--- config.mk ---
export PLATFORM = asap7
export DESIGN_NAME = dmem_arbiter
export DESIGN_NICKNAME = d
export VERILOG_FILES = /design/src/rtl/dmem_arbiter.sv
export SDC_FILE = /design/constraint.sdc
export NUM_CORES = 2
export LEC_CHECK = 0
export ABC_AREA = 1
export BUFFER_PORTS_ARGS = -buffer_cell BUFx2_ASAP7_75t_R
export CORE_MARGIN = 2.5
export CORE_UTILIZATION = 61
export CORNER = TC
export CTS_BUF_LIST = BUFx2_ASAP7_75t_R
export DETAILED_ROUTE_END_ITERATION = 10
export GPL_TIMING_DRIVEN = 1
export PLACE_DENSITY = 0.91
export SYNTH_ARGS = -nofsm -noshare
export SYNTH_HDL_FRONTEND = slang
export SYNTH_SLANG_ARGS = --single-unit
--- constraint.sdc ---
# times in ps, capacitances in fF
create_clock -name Clk -period 520 [get_ports Clk]
set_clock_uncertainty 10 [all_clocks]
set_input_delay 104 -clock Clk [delete_from_list [all_inputs] [get_ports Clk]]
set_output_delay 104 -clock Clk [all_outputs]
set_load 1 [all_outputs]
--- src/rtl/dmem_arbiter.sv ---
// dmem_arbiter: shared data-memory responder for NCORES requesting cores.
// Arbitrates among level requests, latches the winner, performs one access
// on an internal 2^WIDTH-word single-port RAM and returns a one-cycle ack.
//
// Ports:
//   Clk    in   system clock, rising edge
//   Rst    in   asynchronous reset, active-high
//   req    in   [NCORES]        per-core request, held until ack
//   wen    in   [NCORES]        per-core write enable (1 = write)
//   addr   in   [NCORES*WIDTH]  core i address at [i*WIDTH +: WIDTH]
//   wdata  in   [NCORES*WIDTH]  core i write data at [i*WIDTH +: WIDTH]
//   ack    out  [NCORES]        one-hot completion pulse, one cycle
//   rdata  out  [WIDTH]         last read data, valid while ack is high
//   busy   out                  high whenever the FSM is not idle
//
// Configuration macro: DMEM_RR_EN
//   defined   -> round-robin arbitration starting after the last grant
//   undefined -> fixed priority, lowest core index wins
module dmem_arbiter #(
  parameter int unsigned WIDTH  = 8,
  parameter int unsigned NCORES = 4
) (
  input  logic                     Clk,
  input  logic                     Rst,
  input  logic [NCORES-1:0]        req,
  input  logic [NCORES-1:0]        wen,
  input  logic [NCORES*WIDTH-1:0]  addr,
  input  logic [NCORES*WIDTH-1:0]  wdata,
  output logic [NCORES-1:0]        ack,
  output logic [WIDTH-1:0]         rdata,
  output logic                     busy
);

  localparam int unsigned IDXW  = (NCORES > 1) ? $clog2(NCORES) : 1;
  localparam int unsigned DEPTH = 1 << WIDTH;

  typedef enum logic [1:0] {IDLE, ACCESS, DONE} state_t;

  state_t            state, next_state;
  logic              gnt_valid;
  logic [IDXW-1:0]   gnt_idx;
  logic [IDXW-1:0]   cand;
  logic [WIDTH-1:0]  sel_addr, sel_wdata;
  logic              sel_wen;
  logic              grant_en, access_en;

  logic [IDXW-1:0]   lat_idx;
  logic [WIDTH-1:0]  lat_addr, lat_wdata;
  logic              lat_wen;

  logic [WIDTH-1:0]  mem [DEPTH];

`ifdef DMEM_RR_EN
  logic [IDXW-1:0]   ptr;

  // Round-robin: nearest requester after ptr wins (descending loop, last hit wins)
  always_comb begin
    gnt_valid = 1'b0;
    gnt_idx   = '0;
    cand      = '0;
    for (int k = NCORES; k >= 1; k--) begin
      cand = IDXW'((32'(ptr) + 32'(k)) % 32'(NCORES));
      if (req[cand]) begin
        gnt_valid = 1'b1;
        gnt_idx   = cand;
      end
    end
  end
`else
  // Fixed priority: lowest index wins (descending loop, last hit wins)
  always_comb begin
    gnt_valid = 1'b0;
    gnt_idx   = '0;
    cand      = '0;
    for (int i = NCORES - 1; i >= 0; i--) begin
      cand = IDXW'(i);
      if (req[cand]) begin
        gnt_valid = 1'b1;
        gnt_idx   = cand;
      end
    end
  end
`endif

  // Mux the granted core's request fields
  always_comb begin
    sel_addr  = '0;
    sel_wdata = '0;
    sel_wen   = 1'b0;
    for (int i = 0; i < NCORES; i++) begin
      if (gnt_idx == IDXW'(i)) begin
        sel_addr  = addr[i*WIDTH +: WIDTH];
        sel_wdata = wdata[i*WIDTH +: WIDTH];
        sel_wen   = wen[i];
      end
    end
  end

  // State register
  always_ff @(posedge Clk or posedge Rst) begin
    if (Rst) state <= IDLE;
    else     state <= next_state;
  end

  // Next-state logic
  always_comb begin
    next_state = state;
    case (state)
      IDLE:    if (gnt_valid) next_state = ACCESS;
      ACCESS:  next_state = DONE;
      DONE:    next_state = IDLE;
      default: next_state = IDLE;
    endcase
  end

  // Control decode
  always_comb begin
    grant_en  = 1'b0;
    access_en = 1'b0;
    case (state)
      IDLE:    grant_en  = gnt_valid;
      ACCESS:  access_en = 1'b1;
      default: ;
    endcase
  end

  // Request latch, ack/rdata/busy registers and arbitration pointer
  always_ff @(posedge Clk or posedge Rst) begin
    if (Rst) begin
      lat_idx   <= '0;
      lat_addr  <= '0;
      lat_wdata <= '0;
      lat_wen   <= 1'b0;
      ack       <= '0;
      rdata     <= '0;
      busy      <= 1'b0;
`ifdef DMEM_RR_EN
      ptr       <= IDXW'(NCORES - 1);
`endif
    end else begin
      busy <= (next_state != IDLE);
      ack  <= '0;
      if (grant_en) begin
        lat_idx   <= gnt_idx;
        lat_addr  <= sel_addr;
        lat_wdata <= sel_wdata;
        lat_wen   <= sel_wen;
`ifdef DMEM_RR_EN
        ptr       <= gnt_idx;
`endif
      end
      if (access_en) begin
        ack <= NCORES'(1) << lat_idx;
        if (!lat_wen) rdata <= mem[lat_addr];
      end
    end
  end

  // RAM write port; contents are not reset
  always_ff @(posedge Clk) begin
    if (!Rst && access_en && lat_wen) mem[lat_addr] <= lat_wdata;
  end

endmodule

======== Word level (Yosys, flattened, before mapping) ========
Memory sizes are Yosys's and may differ from the RTL's. A register that Yosys moved wholly into a read port is not among the register bits.
Index checks and enable logic that the tools add are counted.
cells by class
  eq/ne operators ......................... 4
  shift-type cells ........................ 1
  muxes and demuxes ....................... 27
  bitwise logic cells ..................... 1
  reductions and logical operators ........ 7
operators with widths
  cell                                                 number
  2-to-1 mux 8 bit                                     8
  2-to-1 mux 1 bit                                     12
  2-to-1 mux 2 bit                                     5
  equality test 2 x 1 -> 1 bit, second input constant  2
  equality test 2 bit, second input constant           2
  logical NOT 2 bit                                    2
  2-to-1 mux 4 bit                                     1
  one-hot mux 2 bit (2 select lines)                   1
  << shifter 1 x 2 -> 4 bit, first input constant      1
  logical AND 1 bit                                    2
  AND reduction 2 bit                                  1
  nonzero test 2 bit                                   1
  logical NOT 1 bit                                    1
  inverter 1 bit                                       1
word-level totals
  register bits ........................... 26
  RAM bits ................................ 2048
  input bits .............................. 74
  output and inout port bits .............. 13
  word-level logic and storage cells ...... 48
  memories ................................ 1
memory list
  memory  words  width  read ports  clocked after Yosys merged registers in  wr ports  line  RTL
  mem     256    8      1           1                                        1         51    logic [WIDTH-1:0] mem [DEPTH];

======== Longest topological paths before layout ========
  depth in word-level cells ............... 9
  depth in mapped cells ................... 14

======== Worst setup path after synthesis ========
No wires, ideal clock.
  kind .................................... input port to flip-flop
  start ................................... input port Rst
  end ..................................... memory mem[161][0]
  library setup time ...................... 18.0 ps
  arrival time ............................ 435.6 ps
  required time ........................... 492.0 ps
  path slack .............................. 56.4 ps
  stages on the path ...................... 10
  cells stage by stage .................... INVx1 > AND3x4 > BUFx12f > AND3x2 > BUFx12f > BUFx12f > NAND2x2 > BUFx6f > NAND2x1 > OA21x2
between the ends
  word-level cells in the longest chain between the ends .. 5
ends and longest elaborated chain
  element                                 line  RTL
  start, declared                         24    input logic Rst,
  logical NOT 1 bit                       161   if (!Rst && access_en && lat_wen) mem[lat_addr] <= lat_wdata;
  logical AND 1 bit (2 in series)         161
  2-to-1 mux 1 bit                        161
  2-to-1 mux 1 bit (not written as such)  161
  end, declared                           51
No other way between the ends.

==> summary.md <==
| Metric | Value |
|---|---|
| Placer Congestion | 0.615 |
| DP HPWL | 22,700 um |
| Hold Path Sink | lat_addr[1] |
| I/O pin count | 87 |
| Antenna diodes | 0 |
| Final WL | 35,000 um |
| Setup violators final | 6 |
| Worst hold path depth | 8 |
| TritonCTS buffer count | 360 |
| Worst R2R Setup Slack | -114 ps |
| Congestion Overflow GR | 0 |
| Peak supply drop | 9.56 mV |
| First-pass GRT wire length | 53,100 um |
| Via count | 106,000 |
| Max capacitance violation total | 0 |
| Seq pwr share | 34.3% |
| Area of the mapped netlist | 1520 um2 |
| CTS max path bufs | 4 |
| Number of global-route vias before repair | 97,000 |
| Leakage power | 1.37 uW |
| Setup ws final | -114 ps |
| Drc violations | 0 |
| Setup crit start kind | flop |
| Yosys top cell area share | 39.3% |
| Comb power frac | 50.3% |
| Synth warn | 1 |
| Largest net degree at the start of global routing | 136 |
| Reg2Reg Launch Point | lat_addr[0] |
| Synth area leaders | DFFHQNx1, NOR2x1, OAI21x1, AO21x1, AOI21x1 |
| Synth async-reset ratio | 1.63% |
| Initial Utilization | 61.4% |
| Reg-to-Reg End | rdata[4] |
| Distinct cells, synth | 34 |
| Top FF cell, synth | DFFHQNx1 |
| Area Overhead vs Synth | 1.58% |
| CTS tree | done |
| WP data required | 680 ps |
| R2R depth | 12 |
| Final hold violation count | 0 |
| Net load switching power | 8350 uW |
| F_max | 1580 MHz |
| Avg Cell Area, Syn | 0.128 um2 |
| Nets | 11,800 |
| Register area share after synthesis | 40.1% |
| DR pass1 iterations | 7 |
| Critical path class | reg2reg |
| Share of post-route cells with drive strength above 1 | 12.6% |
| Rel. slew slack | -85.1% |
| Tcrit/Tclk final | 122% |
| M2 wire length | 10,500 um |
| M3 Routed Length | 17,500 um |
| Failing checks | max-slew violations, negative setup slack |
| Worst-Skew Late Latency | 185 ps |
| Sw Ratio | 46.8% |
| Worst Max-Slew Pin Slew | 592 ps |
| Clk pwr share | 15.4% |
| WP data arrival | 794 ps |
| WL M4 | 5970 um |
| CTS sink cnt | 2,082 |
| Tot GR Track Use | 13.5% |
| Setup crit end kind | flop |
| Hold Crit Class | in2reg |
| Cell Area, Placed | 1490 um2 |
| Postcts setup bufs | 0 |
| Port bufs | 86 |
| Horiz. Die Dim | 54.9 um |
| Pwr Density | 11,600 nW/um2 |
| Die area | 3020 um2 |
| Pint | 9490 uW |
| Root Driver | BUFx2 |
| H-tree depth | 5 |
| Die height | 54.9 um |
| Worst-path clk slew | 29 ps |
| Cells after synthesis | 11,900 |
| Via/cell ratio | 8.53 |
| Initial DRC count | 2,214 |
| Largest area contributor in the netlist | DFFHQNx1 |
| Post-route cell area | 1540 um2 |
| Slew Viols, Final | 198 |
| Post-route ant nets | 0 |
| Crit path max fanout | 135 |
| Outcome | finished, violations left |
| Yosys reg bits | 2,082 |
| Hold Crit Start | addr[1] |
| Rows | 184 |
| Core region area | 2480 um2 |
| Hold_ws | 26.0 ps |
| Min Clock Period, post-route | 634 ps |
| Routed WL per cell | 2.82 um |
[registers in the layout, summed over array words and instances, names as in the netlist]
name and cells:
lat_idx 2, ack 4, lat_addr 8, lat_wen 1, rdata 8, state 2
mem 2048, lat_wdata 8, busy 1
[power by group through the flow]
| stage | clock [uW] | sequential (uW) | combinational, uW |
|---|---|---|---|
| floorplan | 0 | 6220 | 7310 |
| global placement | 0 | 6310 | 8410 |
| detailed placement | 0 | 6330 | 8490 |
| CTS | 2720 | 6110 | 8620 |
| global route | 2900 | 6140 | 9160 |
| finish | 2760 | 6120 | 8970 |
[logic make-up (layout without fill, tap and decap cells)]
family / after synthesis / after routing / share of synthesized area (%)
AO/OA/AOI/OAI: 4745 / 4745 / 33.5
AND/OR/NAND/NOR: 2966 / 2966 / 17.5
flip-flops: 2082 / 2082 / 40.1
buffers and inverters: 2079 / 2133 / 8.90
other: 1 / 34 / 0.00288
[cell type report]
type                       instances  area (um2)
inverter                         964        42.9
fill                           10500         932
clock inverter                    91        5.32
sequential                      2082         610
timing repair buffer             571        57.8
multi-input combinational       7711         777
tie                               34        1.49
clock buffer                     507        37.0
tap                              461        13.4
[layer usage]
layer / up-vias / share of wire [%] / GRT usage [%]
M4: 936 / 17 / 4.40
M7: - / 0.011 / 0.0164
M3: 9150 / 50 / 28.4
M2: 57100 / 30 / 29.9
M5: 23 / 2.9 / 2.82
M1: 38700 / - / -
M6: 2 / 0.10 / 0.0629
[cell usage after synthesis (10+ instances only)]
cell	count
NOR2x1	2392
DFFHQNx1	2048
AO21x1	1867
OAI21x1	1523
INVx1	958
BUFx2	681
AOI21x1	678
AOI22x1	458
NAND2x1	439
BUFx3	318
OA21x2	190
NAND2x2	62
BUFx6f	45
DFFASRHQNx1	34
BUFx5	28
BUFx4	27
AO21x2	16
AND2x2	13
OR3x1	11
AND5x1	10
[stage by stage]
step           TNS (ps)  power (uW)  instances  utilization [%]  setup WS (ps)
2_1_floorplan         0       13500      11900                -           56.4
3_3_place_gp          0       14700      11600             60.1           56.5
3_5_place_dp          0       14800      11600             60.1           53.4
4_1_cts               0       17400      12400             62.3           51.8
5_1_grt            -257       18200      12400             62.4          -44.0
6_report           -591       17800      12400             62.4           -114
[timing repair]
action,4_1_cts,5_1_grt
endpoints found under the hold margin,55,2
resized for setup,0,26
hold buffers,170,3
setup endpoints to repair,0,7
[worst max-delay path: stages (launching register included)]
cell,delay [ps]
DFFASRHQNx1,69
BUFx6f,35
INVx11,23
BUFx24,40
NOR2x2,66
OAI21x1,25
AOI21x1,20
NOR2x1,22
AOI21x1,16
NOR2x1,25
AOI21x1,16
NOR3x1,34
AOI21x1,16
[layout by cell type, fill, tap and decap left out, types with 7 or more instances in the layout]
cell / count
AND3x2: 7
DFFHQNx1: 2048
OAI21x1: 1523
AO21x2: 16
NAND2x1: 439
AND2x2: 13
NOR2x1: 2367
BUFx2: 766
DFFASRHQNx1: 34
AO21x1: 1867
AO32x1: 7
INVx2: 88
TIEHIx1: 34
AND5x1: 10
BUFx3: 170
AND3x4: 8
OA21x2: 190
AOI21x1: 678
AND3x1: 7
OR3x1: 11
BUFx10: 35
NOR2x2: 29
BUFx6f: 102
INVx1: 958
NOR3x1: 8
AOI22x1: 458
NAND2x2: 62
[how the worst max path moves through the flow]
stage / startpoint / slack, ps / depth (start not counted) / endpoint
finish: lat_addr[0] / -114 / 12 / rdata[4]
global route: lat_addr[0] / -44 / 12 / rdata[0]
CTS: lat_addr[0] / 52 / 12 / rdata[7]
detailed placement: lat_addr[0] / 53 / 12 / rdata[7]
global placement: lat_addr[0] / 56 / 12 / rdata[7]
floorplan: Rst / 56 / 10 / mem[161][0]
(Power assumes the default switching activity.)
